`config.mk`:
```
export PLATFORM = ihp-sg13g2
export DESIGN_NAME = multi_tick_divider
export DESIGN_NICKNAME = d
export VERILOG_FILES = /design/src/rtl/multi_tick_divider.sv
export SDC_FILE = /design/constraint.sdc
export NUM_CORES = 1
export LEC_CHECK = 0
export ABC_AREA = 1
export BUFFER_PORTS_ARGS = -buffer_cell sg13g2_buf_1
export CAP_MARGIN = 25
export CELL_PAD_IN_SITES_DETAIL_PLACEMENT = 1
export CELL_PAD_IN_SITES_GLOBAL_PLACEMENT = 2
export CORE_ASPECT_RATIO = 1.4
export CORE_MARGIN = 20
export CORE_UTILIZATION = 30
export DETAILED_ROUTE_END_ITERATION = 12
export PLACE_DENSITY_LB_ADDON = 0.15
export SLEW_MARGIN = 0
export SYNTH_ARGS = -nofsm -noshare
export SYNTH_HDL_FRONTEND = slang
export SYNTH_SLANG_ARGS = --single-unit
```
`constraint.sdc`:
```
create_clock -name clk_i -period 3.03 [get_ports clk_i]
set_clock_uncertainty 0.15 [all_clocks]
set_input_delay 0.303 -clock clk_i [delete_from_list [all_inputs] [get_ports clk_i]]
set_output_delay 0.303 -clock clk_i [all_outputs]
set_load 0.05 [all_outputs]
```
`src/rtl/multi_tick_divider.sv`:
```
// Purpose: NUM_CH independent programmable dividers, each giving a one-cycle tick and a 50%-duty slow clock.
// Latency: outputs are registered; a tick appears in the cycle after the edge that ends the period.
// Backpressure: load_ready_o stays low while a divisor waits for its channel's period boundary.
module multi_tick_divider #(
   parameter int NUM_CH      = 4,
   parameter int CNT_W       = 27,
   parameter int DEFAULT_DIV = 50_000_000,
   // Derived from NUM_CH; leave at its default.
   parameter int CH_W        = (NUM_CH > 1) ? $clog2(NUM_CH) : 1
) (
   input  logic              clk_i,
   input  logic              rst_i,
   input  logic              en_i,
   input  logic              sync_all_i,
   input  logic              load_valid_i,
   input  logic [CH_W-1:0]   load_ch_i,
   input  logic [CNT_W-1:0]  load_div_i,
   output logic              load_ready_o,
   output logic              load_err_o,
   output logic [NUM_CH-1:0] tick_o,
   output logic [NUM_CH-1:0] slow_clk_o
);

   localparam logic [CNT_W-1:0] DEF_DIV  = CNT_W'(DEFAULT_DIV);
   localparam logic [CNT_W-1:0] ONE      = CNT_W'(1);
   localparam logic [CH_W:0]    NUM_CH_W = (CH_W+1)'(NUM_CH);

   logic [CNT_W-1:0]  cnt_q [NUM_CH];
   logic [CNT_W-1:0]  div_q [NUM_CH];
   logic [NUM_CH-1:0] tick_q;
   logic [NUM_CH-1:0] slow_q;
   logic              pend_vld_q;
   logic [CH_W-1:0]   pend_ch_q;
   logic [CNT_W-1:0]  pend_div_q;
   logic              load_err_q;

   logic              load_take_d;
   logic              load_bad_d;
   logic [NUM_CH-1:0] term_d;

   // Handshake decode and per-channel terminal-count detect.
   always_comb begin
      load_take_d = load_valid_i & ~pend_vld_q;
      load_bad_d  = (load_div_i == '0) | ({1'b0, load_ch_i} >= NUM_CH_W);
      term_d      = '0;
      for (int i = 0; i < NUM_CH; i++) begin
         term_d[i] = (cnt_q[i] == (div_q[i] - ONE));
      end
   end

   // Counters, divisors, outputs and the single pending-load slot; rst beats sync_all beats counting.
   always_ff @(posedge clk_i) begin
      if (rst_i) begin
         for (int i = 0; i < NUM_CH; i++) begin
            cnt_q[i] <= '0;
            div_q[i] <= DEF_DIV;
         end
         tick_q     <= '0;
         slow_q     <= '0;
         pend_vld_q <= 1'b0;
         pend_ch_q  <= '0;
         pend_div_q <= '0;
         load_err_q <= 1'b0;
      end else begin
         load_err_q <= load_take_d & load_bad_d;
         tick_q     <= '0;
         if (sync_all_i) begin
            // Phase-align everything; whatever divisor is waiting (or arriving now) lands immediately.
            slow_q <= '0;
            for (int i = 0; i < NUM_CH; i++) begin
               cnt_q[i] <= '0;
            end
            if (pend_vld_q) begin
               div_q[pend_ch_q] <= pend_div_q;
            end else if (load_take_d & ~load_bad_d) begin
               div_q[load_ch_i] <= load_div_i;
            end
            pend_vld_q <= 1'b0;
         end else begin
            // A load taken on this edge only becomes visible to the terminal check from the next edge.
            if (load_take_d & ~load_bad_d) begin
               pend_vld_q <= 1'b1;
               pend_ch_q  <= load_ch_i;
               pend_div_q <= load_div_i;
            end
            if (en_i) begin
               for (int i = 0; i < NUM_CH; i++) begin
                  if (term_d[i]) begin
                     cnt_q[i]  <= '0;
                     tick_q[i] <= 1'b1;
                     slow_q[i] <= ~slow_q[i];
                     if (pend_vld_q && (pend_ch_q == CH_W'(i))) begin
                        div_q[i]   <= pend_div_q;
                        pend_vld_q <= 1'b0;
                     end
                  end else begin
                     cnt_q[i] <= cnt_q[i] + ONE;
                  end
               end
            end
         end
      end
   end

   assign load_ready_o = ~pend_vld_q;
   assign load_err_o   = load_err_q;
   assign tick_o       = tick_q;
   assign slow_clk_o   = slow_q;

endmodule

```
==> results of run 1 <==
==> cells by family after synthesis <==
| logic type | after synthesis |
|---|---|
| flops | 255 |
| xor+xnor | 109 |
| other cells | 1 |
| buf+inv | 422 |
| simple gates | 1361 |
| compound gates | 185 |
==> report_power, final <==
part	total [mW]	internal [mW]	switching [mW]
combinational	0.780	0.315	0.465
sequential	4.75	4.66	0.0936
clock	3.06	1.97	1.09
==> worst max-delay path, stage by stage, from the launching register on <==
cell and delay [ns]:
dfrbpq_1 0.18, nor2_2 0.07, nand3_1 0.12, nor2_2 0.10, nand2b_2 0.07, nor2_2 0.07, nand4_1 0.15, nor3_2 0.14
nand4_1 0.19, nor3_2 0.14, buf_1 0.11, nand3_1 0.12, nor2_1 0.09, nand2b_1 0.09, nand2_2 0.05, xnor2_1 0.08
nand3_1 0.13, nor3_2 0.12, nand3_1 0.20, nor2_2 0.11, nand2_2 0.12, nand2_2 0.09, buf_8 0.10, nand3_1 0.14
nand2_1 0.06
==> through the flow <==
step                      setup TNS [ns]  utilization, %  worst slack, ns  cells
after floorplan                        0               -            0.148   2587
after global placement             -2.08            33.7           -0.115   2754
after detailed placement           -8.71            33.7           -0.188   2754
after CTS                         -0.937            36.1          -0.0881   2832
after global routing              -52.17            38.5           -0.370   2901
final                              -1.74            38.5          -0.0615   2901
==> cell usage after synthesis, types with 20 or more instances <==
master and n:
a21oi_1 75, nor2_2 35, buf_2 20, nor2b_1 33
nand2_1 517, o21ai_1 108, nand3_1 327, dfrbpq_1 255
buf_1 107, nor3_1 84, xnor2_1 101, nand2_2 39
buf_4 23, nand4_1 48, inv_1 242, nor2_1 213
==> worst paths after layout <==
path                                     from             to  slack [ns]  cells after the start
worst max-delay path              div_q[2][1]   div_q[2][15]       -0.06                     24
worst min-delay path            load_div_i[6]  pend_div_q[6]        0.12                      3
worst max register to register    div_q[2][1]   div_q[2][15]       -0.06                     24
worst min register to register    cnt_q[1][5]    cnt_q[1][5]        0.15                      2
==> routing by layer <==
layer | wire [um] | share of wire, % | global-route usage (%) | vias to the layer above
Metal4 | 1950 | 2.4 | 0.361 | 0
Metal5 | 0 | 0 | 0 | -
Metal2 | 46300 | 58 | 20.5 | 7038
Metal3 | 32100 | 40 | 11.8 | 115
Metal1 | - | - | - | 8559
==> cell type report <==
cell class / count / area share [%]
clock buffer: 41 / 4.79
clock inverter: 1 / 0.0140
inverter: 250 / 3.76
multi-input combinational: 1655 / 39.9
sequential: 255 / 32.2
tie: 255 / 4.77
timing repair buffer: 444 / 14.6
==> sequential cells by signal (all words and copies together) (netlist names) <==
register	flops
div_q	108
slow_clk_o	4
load_err_o	1
tick_o	4
cnt_q	108
pend_div_q	27
pend_ch_q	2
pend_vld_q	1
==> what timing repair did <==
| action | CTS | global route |
|---|---|---|
| endpoints found under the hold margin | 1 | 0 |
| setup buffers | 35 | 75 |
| setup endpoints to repair | 154 | 222 |
| resized for setup | 43 | 261 |
| pin swaps | 31 | 110 |
| hold buffers | 1 | 0 |
==> reports/qor.log, run 1 <==
qor: die.die_width 310 um
qor: layout.drive_gt1_share 16.4%
qor: timing.report.final.hold_viol_count 0
qor: logic_synthesis.avgSynthCellArea 13.1 um^2
qor: logic_synthesis.synth_compound_gate_area_share 5.52%
qor: layout.most-common-layout-cells 469 x nand2_1, 327 x nand3_1, 277 x buf_1
qor: logic_synthesis.yosys.cell_types.count 33
qor: logic_synthesis.synthesis.yosys.warnings 1
qor: logic_synthesis.main_combinational_cell_family_by_area_after_synthesis simple AND/OR/NAND/NOR gates
qor: status.status finished with violations
qor: die.dieHeight 418 um
qor: worst_setup_path.critPathKind register to register
qor: cts.ctsHtreeMaxLevel 3
qor: detailed_routing.drt_wl_total 80,300 um
qor: die.top_level_port_count 44
qor: placed_design.hpwl 63,500 um
qor: detailed_routing.drtIter0Drc 711
qor: logic_synthesis.synth.mux.area_fraction 0%
qor: detailed_routing.post_drt_via_cell_ratio 5.42
qor: timing.worst_slew_margin_rel 76.2%
qor: layout.multiInputGateArea 15,500 um^2
qor: global_route.groute.usage.overall 7.92%
qor: detailed_routing.wl_per_cell 27.7 um
qor: placed_design.gp_routability_congestion 0.487
qor: cts.cts_made_buffers 41
qor: timing.fin_crit_sh 102%
qor: die.fp-row-count 99
qor: pwr.static-leakage-power 3810 nW
qor: timing.clock.fmax 323 MHz
qor: global_route.grt_max_degree 9
qor: flow_run.max_cap_viol_count 0
qor: timing.finalCriticalPeriod 3.09 ns
qor: logic_synthesis.synth_simple_gate_area_share 37.5%
qor: timing.setup_ws -0.0615 ns
qor: layout.final_cell_area 38,800 um^2
qor: layout.area_delta_synth_final 27.0%
qor: pwr.total_power 8.59 mW
qor: logic_synthesis.synth_top_area_share 40.9%
qor: worst_setup_path.arrival 3.09 ns
qor: layout.final-seq-area 12,500 um^2
qor: worst_hold_path.worst_hold_path_type input port to register
qor: pwr.powerDensity 221 nW/um^2
qor: global_route.grt_pass1_wl 118,000 um
qor: global_route.grt_antenna_before_repair 1
qor: die.start_util 30.3%
qor: placed_design.port-buffer-count 43
qor: timing.pins_over_their_fanout_limit 0
qor: timing.rsz0062_at_grt true
qor: status.violations_in_the_final_reports negative setup slack
qor: layout.mostFrequentLayoutCell nand2_1
qor: worst_setup_path.worstPathRequired 3.03 ns
qor: logic_synthesis.synth_seq_area_share 40.9%
qor: die.core 101,000 um^2
qor: layout.final_net_count 2,936
qor: logic_synthesis.mapped_area 30,600 um^2
qor: logic_synthesis.synth_flop_cell dfrbpq_1
qor: cts.clock_latency_late_sink 0.28 ns
qor: timing.fin_hold_ws 0.121 ns
qor: pwr.ir_drop 6.05 mV
qor: cts.max-clock-path-buffers 3
qor: cts.tritoncts done
qor: worst_setup_path.cp-end-kind register
qor: die.taps 0
qor: detailed_routing.num_vias 15,700
qor: global_route.first_global_vias 16,500
qor: logic_synthesis.post_synth_xor_area_fraction 5.17%
qor: placed_design.post_dp_area 33,900 um^2
qor: die.fp.dieArea 129,000 um^2
qor: cts.cts_num_sinks 255
qor: detailed_routing.drtPass1Iterations 5
qor: worst_setup_path.critical_path.startpoint_type register
qor: detailed_routing.drtAntennaViolNets 0
qor: logic_synthesis.netlist_instances 2,333
qor: global_route.overflow 0
qor: timing.setup_viol_count_final 63
qor: logic_synthesis.post_synth_main_area_contributors dfrbpq_1 41%, nand2_1 12%, nand3_1 9.7%
qor: timing.report.final.slew_viol_count 0
qor: cts.clk_root_buffer_cell buf_16
qor: worst_setup_path.critical_path_peak_fanout 8
qor: layout.ant_cells 0
qor: logic_synthesis.synth_top_cell_by_area dfrbpq_1
qor: cts.clk_pin_slew_worst_paths 0.03 ns
qor: logic_synthesis.ys_ff_latch 255
qor: detailed_routing.route.detailed.drc 0
qor: layout.nFillCells 7,395
qor: timing.timing_worst_slew_pin_value 0.597 ns
Note: power is estimated with default switching activity, not from simulation.
==> run 2: changes to the inputs <==
--- a/config.mk
+++ b/config.mk
@@ -15,6 +15,7 @@
 export CORE_UTILIZATION = 30
 export DETAILED_ROUTE_END_ITERATION = 12
 export PLACE_DENSITY_LB_ADDON = 0.15
+export REMOVE_ABC_BUFFERS = 1
 export SLEW_MARGIN = 0
 export SYNTH_ARGS = -nofsm -noshare
 export SYNTH_HDL_FRONTEND = slang
==> constraint.sdc (replaced) <==
create_clock -name clk_i -period 3.76 [get_ports clk_i]
set_clock_uncertainty 0.15 [all_clocks]
set_input_delay 0.376 -clock clk_i [delete_from_list [all_inputs] [get_ports clk_i]]
set_output_delay 0.376 -clock clk_i [all_outputs]
set_load 0.05 [all_outputs]
==> reports/qor.log, run 2 (synthesis results as in run 1) <==
qor: status.status completed
qor: detailed_routing.drt_wl_total 76,500 um [-4.8%]
qor: detailed_routing.drtAntennaViolNets 0 [unchanged]
qor: die.taps 0 [unchanged]
qor: pwr.total_switching_power 1.30 mW [-21%]
qor: layout.biggestRegsByFlops cnt_q x108, div_q x108, pend_div_q x27
qor: worst_hold_path.worst_hold_path_type register to register
qor: pwr.total_power 6.81 mW [-21%]
qor: layout.multiInputGateArea 14,700 um^2 [-4.9%]
qor: layout.nFillCells 7,571 [+2.4%]
qor: global_route.overflow 0 [unchanged]
qor: timing.total_negative_setup_slack 0 ns [+1.74 ns]
qor: detailed_routing.route.detailed.drc 0 [unchanged]
qor: global_route.grt_pass1_wl 115,000 um [-2.7%]
qor: die.start_util 30.3% [unchanged]
qor: detailed_routing.routed-wl-metal4 1110 um [-43%]
qor: worst_setup_path.crit_family simple AND/OR/NAND/NOR gates
qor: pwr.comb_power_share 7.2% [-1.9 points]
qor: die.fp-row-count 99 [unchanged]
qor: placed_design.hpwl 62,800 um [-1.0%]
qor: cts.cts_num_sinks 255 [unchanged]
qor: global_route.groute.usage.overall 7.71% [-0.21 points]
qor: layout.mostFrequentLayoutCell nand2_1
qor: timing.fin_crit_sh 90.9% [-11 points]
qor: die.die_width 310 um [unchanged]
qor: layout.final_net_count 2,708 [-7.8%]
qor: pwr.p_int 5.50 mW [-21%]
qor: detailed_routing.routed-wl-metal3 32,200 um [+0.24%]
qor: die.top_level_port_count 44 [unchanged]
qor: cts.clk_root_buffer_cell buf_16
qor: layout.postLayoutCoreUtil 33.9% [-4.7 points]
qor: worst_setup_path.reg2reg_from div_q[2][0]
qor: worst_setup_path.arrival 3.41 ns [+0.32 ns]
qor: worst_setup_path.critPathKind register to register
qor: layout.ant_cells 0 [unchanged]
qor: cts.cts_made_buffers 41 [unchanged]
qor: timing.report.final.hold_viol_count 0 [unchanged]
qor: worst_setup_path.crit-reg2reg-capture div_q[2][12]
qor: timing.finalCriticalPeriod 3.42 ns [+0.325 ns]
qor: worst_setup_path.cp.buffers_inverters 3 [+1]
qor: flow_run.max_cap_viol_count 0 [unchanged]
qor: detailed_routing.wl_per_cell 28.6 um [+3.4%]
qor: worst_setup_path.crit_chain nor2_2, nand3_1, nor2_2, nand2b_2, nor2_2, nand4_1, nor3_2, nand4_1, nor3_2, nand4_1, buf_4, nor3_2, nand3b_1, nand3_1, nand2_1, nor2_2, nand3_1, buf_4, nor2_2, nand2_2, nand2_2, buf_1, nand3_1, nand2_1
qor: global_route.grt_antenna_before_repair 0 [-1]
qor: worst_hold_path.worstHoldStart cnt_q[1][5]
qor: worst_hold_path.whs_endpoint cnt_q[1][5]
qor: layout.final-seq-area 12,500 um^2 [about the same]
qor: cts.ctsHtreeMaxLevel 3 [unchanged]
qor: placed_design.pre_cts_ws 0.0929 ns [+0.281 ns]
qor: die.fp.dieArea 129,000 um^2 [unchanged]
qor: worst_setup_path.worstPathRequired 3.76 ns [+0.73 ns]
qor: pwr.ir_drop 3.93 mV [-35%]
qor: layout.area_delta_synth_final 11.7%
qor: pwr.static-leakage-power 4040 nW [+5.9%]
qor: timing.worst_slew_margin_rel 75.9% [-0.32 points]
qor: die.core 101,000 um^2 [unchanged]
qor: detailed_routing.metal2_length 43,200 um [-6.6%]
qor: worst_setup_path.cp_slowest_stage_delay 0.22 ns [+0.02 ns]
qor: layout.most-common-layout-cells 516 x nand2_1, 327 x nand3_1, 255 x dfrbpq_1, 255 x tiehi, 243 x inv_1
qor: worst_setup_path.cp-end-kind register
qor: pwr.power_frac_clock 36.7% [+1.1 points]
qor: detailed_routing.post_drt_via_cell_ratio 5.56 [+2.6%]
qor: cts.tritoncts done
qor: detailed_routing.drtIter0Drc 602 [-15%]
qor: detailed_routing.drtPass1Iterations 4 [-1]
qor: worst_setup_path.timing.critical_path.mode_cell nor2_2
qor: cts.max-clock-path-buffers 3 [unchanged]
qor: timing.report.final.slew_viol_count 0 [unchanged]
qor: worst_setup_path.slowest_stage nand3b_1
qor: worst_hold_path.count_of_cells_along_the_worst_hold_path 2 [-1]
qor: timing.setup_viol_count_final 0 [-100%]
qor: worst_setup_path.rr_worst_depth 24 [unchanged]
qor: global_route.grt_max_degree 9 [unchanged]
qor: timing.pins_over_their_fanout_limit 0 [unchanged]
qor: worst_setup_path.setup.reg_to_reg.worst_slack 0.34 ns [+0.40 ns]
qor: timing.clock.fmax 293 MHz [-9.5%]
qor: cts.clock_latency_late_sink 0.27 ns [about the same]
qor: timing.setup_ws 0.343 ns [+0.405 ns]
qor: placed_design.gp_routability_congestion 0.497 [+2.2%]
qor: worst_setup_path.critical_path.startpoint_type register
qor: detailed_routing.routed.top_layer Metal4
qor: timing.timing_worst_slew_pin_value 0.605 ns [+0.00814 ns]
qor: pwr.power.share.switching 19.1% [about the same]
qor: layout.drive_gt1_share 7.00% [-9.4 points]
qor: pwr.powerDensity 199 nW/um^2 [-9.9%]
qor: placed_design.placed_cells 2,617 [-5.0%]
qor: die.dieHeight 418 um [unchanged]
qor: global_route.first_global_vias 15,600 [-5.1%]
qor: pwr.seq_power_share 56.1% [+0.8 points]
qor: layout.non_filler_cells_in_the_finished_layout 2,673 [-7.9%]
qor: cts.postCtsHoldBufs 0 [-1]
qor: detailed_routing.num_vias 14,900 [-5.5%]
qor: cts.clk_pin_slew_worst_paths 0.02 ns [about the same]
qor: worst_setup_path.critical_path_peak_fanout 7 [-1]
qor: placed_design.port-buffer-count 43 [unchanged]
run 2: layout make-up:
type / count / area share (%)
multi-input cells: 1655 / 43.1
repair buffers: 216 / 5.25
flip-flops and latches: 255 / 36.6
clock inverters: 1 / 0.0159
inverters: 250 / 4.13
clock buffers: 41 / 5.45
tie cells: 255 / 5.42
run 2: repair_timing:
item / 4_1_cts / 5_1_grt
endpoints found under the setup margin: 0 / 112
gates resized for setup: 0 / 8
setup buffers: 0 / 14
run 2: worst register-to-register path, delay by kind of cell, from the launching register on:
family / cells / stage delay, ns
AND/OR/NAND/NOR: 21 / 2.52
buffers and inverters: 3 / 0.42
flip-flops: 1 / 0.20
run 2: power groups by stage:
stage	sequential [mW]	clock (mW)	combinational, mW
after floorplan	3.82	0	0.311
after global placement	3.85	0	0.478
after detailed placement	3.85	0	0.485
after CTS	3.82	2.54	0.488
after global routing	3.83	2.64	0.559
final	3.82	2.50	0.490
run 2: stage by stage:
stage                     hold WS [ns]  cell area, um^2
final                            0.142            34100
after global routing             0.118            34100
after CTS                        0.116            34000
after detailed placement         0.135            32100
after global placement           0.134            32100
after floorplan                  0.120            30500
run 2: layer usage:
layer   track usage [%]  vias to the layer above
Metal1                -                     8086
Metal2             19.8                     6642
Metal3             11.8                      122
Metal4           0.0814                        0
Metal5                0                        -
run 2: worst max-delay path by stage:
| stage | from | end | slack, ns | depth (start not counted) |
|---|---|---|---|---|
| after detailed placement | div_q[0][1] | div_q[0][12] | 0.09 | 25 |
| after CTS | div_q[0][1] | div_q[0][12] | 0.08 | 25 |
| after floorplan | div_q[0][1] | div_q[0][12] | -0.09 | 18 |
| final | div_q[2][0] | div_q[2][12] | 0.34 | 24 |
| after global placement | div_q[0][1] | div_q[0][7] | 0.1 | 25 |
| after global routing | div_q[2][0] | div_q[2][4] | -0.0003 | 26 |
==> run 3: changes to the inputs <==
--- a/config.mk
+++ b/config.mk
@@ -5,7 +5,6 @@
 export SDC_FILE = /design/constraint.sdc
 export NUM_CORES = 1
 export LEC_CHECK = 0
-export ABC_AREA = 1
 export BUFFER_PORTS_ARGS = -buffer_cell sg13g2_buf_1
 export CAP_MARGIN = 25
 export CELL_PAD_IN_SITES_DETAIL_PLACEMENT = 1
==> reports/qor.log, run 3 <==
qor: pwr.power.share.switching 17.9% [-1.2 points]
qor: timing.setup_ws 0.316 ns [-0.0275 ns]
qor: placed_design.pre_cts_ws 0.191 ns [+0.0978 ns]
qor: worst_setup_path.crit_family simple AND/OR/NAND/NOR gates
qor: cts.clk_pin_slew_worst_paths 0.03 ns [about the same]
qor: timing.pins_over_their_fanout_limit 0 [unchanged]
qor: logic_synthesis.netlist_top_cells_count 255 x dfrbpq_1, 242 x buf_1, 227 x nor2_1, 225 x nand2_1, 152 x inv_1
qor: logic_synthesis.ys_ff_latch 255 [unchanged]
qor: timing.setup_viol_count_final 0 [unchanged]
qor: die.fp.dieArea 135,000 um^2 [+4.5%]
qor: cts.resized_gates_after_cts 0 [unchanged]
qor: worst_setup_path.critPathKind register to register
qor: die.fp-row-count 101 [+2.0%]
qor: logic_synthesis.yosys.cell_types.count 37 [+12%]
qor: pwr.seq_power_share 57.0% [+0.9 points]
qor: cts.cts_num_sinks 255 [unchanged]
qor: worst_setup_path.cp_slowest_stage_delay 0.52 ns [+0.30 ns]
qor: logic_synthesis.synth.most_common_cell dfrbpq_1
qor: timing.rsz0062_at_grt false
qor: worst_setup_path.cp.buffers_inverters 3 [unchanged]
qor: placed_design.gp_routability_congestion 0.500 [+0.56%]
qor: cts.cts_made_buffers 41 [unchanged]
qor: worst_setup_path.arrival 3.44 ns [+0.03 ns]
qor: detailed_routing.wl_per_cell 35.1 um [+23%]
qor: detailed_routing.drtPass1Iterations 5 [+1]
qor: worst_setup_path.critical_path_peak_fanout 8 [+1]
qor: status.status completed
qor: placed_design.port-buffer-count 43 [unchanged]
qor: worst_setup_path.timing.critical_path.mode_cell buf_1
qor: layout.nFillCells 7,748 [+2.3%]
qor: worst_setup_path.crit_chain nor4_1, nand3_1, buf_1, nor4_1, nor3_1, or4_1, nor4_2, buf_1, nand2_1, nand2_1, buf_1, nor2_1
qor: placed_design.hpwl 68,300 um [+8.7%]
qor: logic_synthesis.synth_top_cell_by_area dfrbpq_1
qor: die.dieHeight 427 um [+2.3%]
qor: die.top_level_port_count 44 [unchanged]
qor: cts.max-clock-path-buffers 3 [unchanged]
qor: detailed_routing.drt_wl_total 84,500 um [+10%]
qor: timing.fin_crit_sh 91.6% [+0.73 points]
qor: global_route.groute.usage.overall 8.14% [+0.43 points]
qor: pwr.powerDensity 192 nW/um^2 [-3.5%]
qor: pwr.total_switching_power 1.17 mW [-10%]
qor: logic_synthesis.post_synth_main_area_contributors dfrbpq_1 39%, buf_1 5.5%, nor2_1 5.1%
qor: pwr.static-leakage-power 4370 nW [+8.1%]
qor: timing.report.final.hold_viol_count 0 [unchanged]
qor: detailed_routing.num_vias 15,300 [+2.8%]
qor: worst_setup_path.slowest_stage nor4_1
qor: detailed_routing.drtIter0Drc 830 [+38%]
qor: logic_synthesis.synth_top_area_share 38.9% [-2.0 points]
qor: timing.clock.fmax 290 MHz [-0.80%]
qor: logic_synthesis.synth_flop_cell dfrbpq_1
qor: logic_synthesis.avgSynthCellArea 14.0 um^2 [+6.8%]
qor: detailed_routing.post_drt_via_cell_ratio 6.35 [+14%]
qor: layout.final_net_count 2,440 [-9.9%]
qor: detailed_routing.route.detailed.drc 0 [unchanged]
qor: timing.timing_worst_slew_pin_value 0.754 ns [+0.149 ns]
qor: worst_setup_path.cp-end-kind register
qor: pwr.ir_drop 3.56 mV [-9.2%]
qor: layout.area_delta_synth_final 5.35%
qor: pwr.comb_power_share 4.9% [-2.3 points]
qor: worst_setup_path.worstPathRequired 3.76 ns [about the same]
qor: worst_setup_path.critical_path.startpoint_type register
qor: global_route.grt_antenna_before_repair 0 [unchanged]
qor: cts.clock_latency_late_sink 0.28 ns [about the same]
qor: worst_setup_path.setup.reg_to_reg.worst_slack 0.32 ns [-0.03 ns]
qor: layout.most-common-layout-cells 255 x dfrbpq_1, 255 x tiehi, 227 x nor2_1
qor: cts.clk_root_buffer_cell buf_16
qor: logic_synthesis.netlist_instances 2,296 [-1.6%]
qor: layout.biggestRegsByFlops cnt_q x108, div_q x108, pend_div_q x27
qor: cts.postCtsHoldBufs 0 [unchanged]
qor: cts.cts_setup_buffers 0 [unchanged]
qor: pwr.p_int 5.34 mW [-2.9%]
qor: logic_synthesis.mapped_area 32,100 um^2 [+5.1%]
qor: detailed_routing.drtAntennaViolNets 0 [unchanged]
qor: timing.finalCriticalPeriod 3.44 ns [+0.0275 ns]
qor: cts.ctsHtreeMaxLevel 3 [unchanged]
qor: timing.report.final.slew_viol_count 0 [unchanged]
qor: global_route.grt_pass1_wl 123,000 um [+7.0%]
qor: flow_run.max_cap_viol_count 0 [unchanged]
qor: layout.final-seq-area 12,500 um^2 [unchanged]
qor: layout.drive_gt1_share 2.62% [-4.4 points]
qor: global_route.first_global_vias 15,700 [+0.31%]
qor: timing.total_negative_setup_slack 0 ns [unchanged]
qor: pwr.power_frac_clock 38.1% [+1.4 points]
qor: die.core 105,000 um^2 [+4.6%]
qor: logic_synthesis.synth_seq_area_share 38.9% [-2.0 points]
qor: layout.multiInputGateArea 15,600 um^2 [+5.9%]
qor: cts.tritoncts done
qor: die.die_width 317 um [+2.2%]
qor: worst_hold_path.worst_hold_path_type input port to register
qor: die.taps 0 [unchanged]
qor: logic_synthesis.synthesis.yosys.warnings 1 [unchanged]
qor: global_route.grt_max_degree 9 [unchanged]
qor: global_route.overflow 0 [unchanged]
qor: die.start_util 30.5% [+0.15 points]
qor: timing.worst_slew_margin_rel 69.9% [-5.9 points]
[run 3: worst min-delay path, cell delays in order]
cell and delay [ns]:
buf_1 0.08, nand2_1 0.04, a21oi_1 0.05
[run 3: cell families after synthesis]
family | synth area share (%)
buffers and inverters | 12.5
xor gates and xnor gates | 7.82
muxes | 1.20
AOI/OAI and AO/OA | 12.9
DFF | 38.9
and+or+nand+nor | 26.7
other | 0.0226
[run 3: power groups by stage]
stage	combinational, mW	sequential [mW]	clock, mW
after floorplan	0.174	3.72	0
after CTS	0.316	3.71	2.53
after detailed placement	0.314	3.74	0
final	0.316	3.71	2.48
after global routing	0.357	3.72	2.64
after global placement	0.311	3.74	0
[run 3: final cells by class]
cell class                      count  area share (%)
Clock inverter                      1          0.0161
Antenna cell                        1          0.0161
Timing Repair Buffer              165            3.54
Inverter                          152            2.44
Tie cell                          255            5.47
Multi-Input combinational cell   1536            46.1
Clock buffer                       41            5.49
Sequential cell                   255            36.9
[run 3: metrics by stage]
step                hold slack (ns)  instances  util [%]  total power [mW]  area (um^2)
detailed placement            0.158       2363      30.3              4.06        32000
global route                  0.111       2405      32.1              6.71        33800
global placement              0.156       2363      30.3              4.05        32000
floorplan                     0.118       2198         -              3.89        30800
CTS                           0.104       2405      32.1              6.56        33800
finish                        0.163       2406      32.1              6.51        33800
[run 3: final timing paths]
check | start | to | cells after the start
max reg2reg | div_q[0][0] | cnt_q[0][0] | 12
min | load_div_i[2] | pend_div_q[2] | 3
max | div_q[0][0] | cnt_q[0][0] | 12
min reg2reg | div_q[2][26] | div_q[2][26] | 1
[run 3: layer usage]
layer	track usage (%)	routed length (um)	vias to the layer above
Metal4	0.201	2510	0
Metal5	0	0	-
Metal2	21.0	47100	7170
Metal3	12.2	34900	269
Metal1	-	-	7831
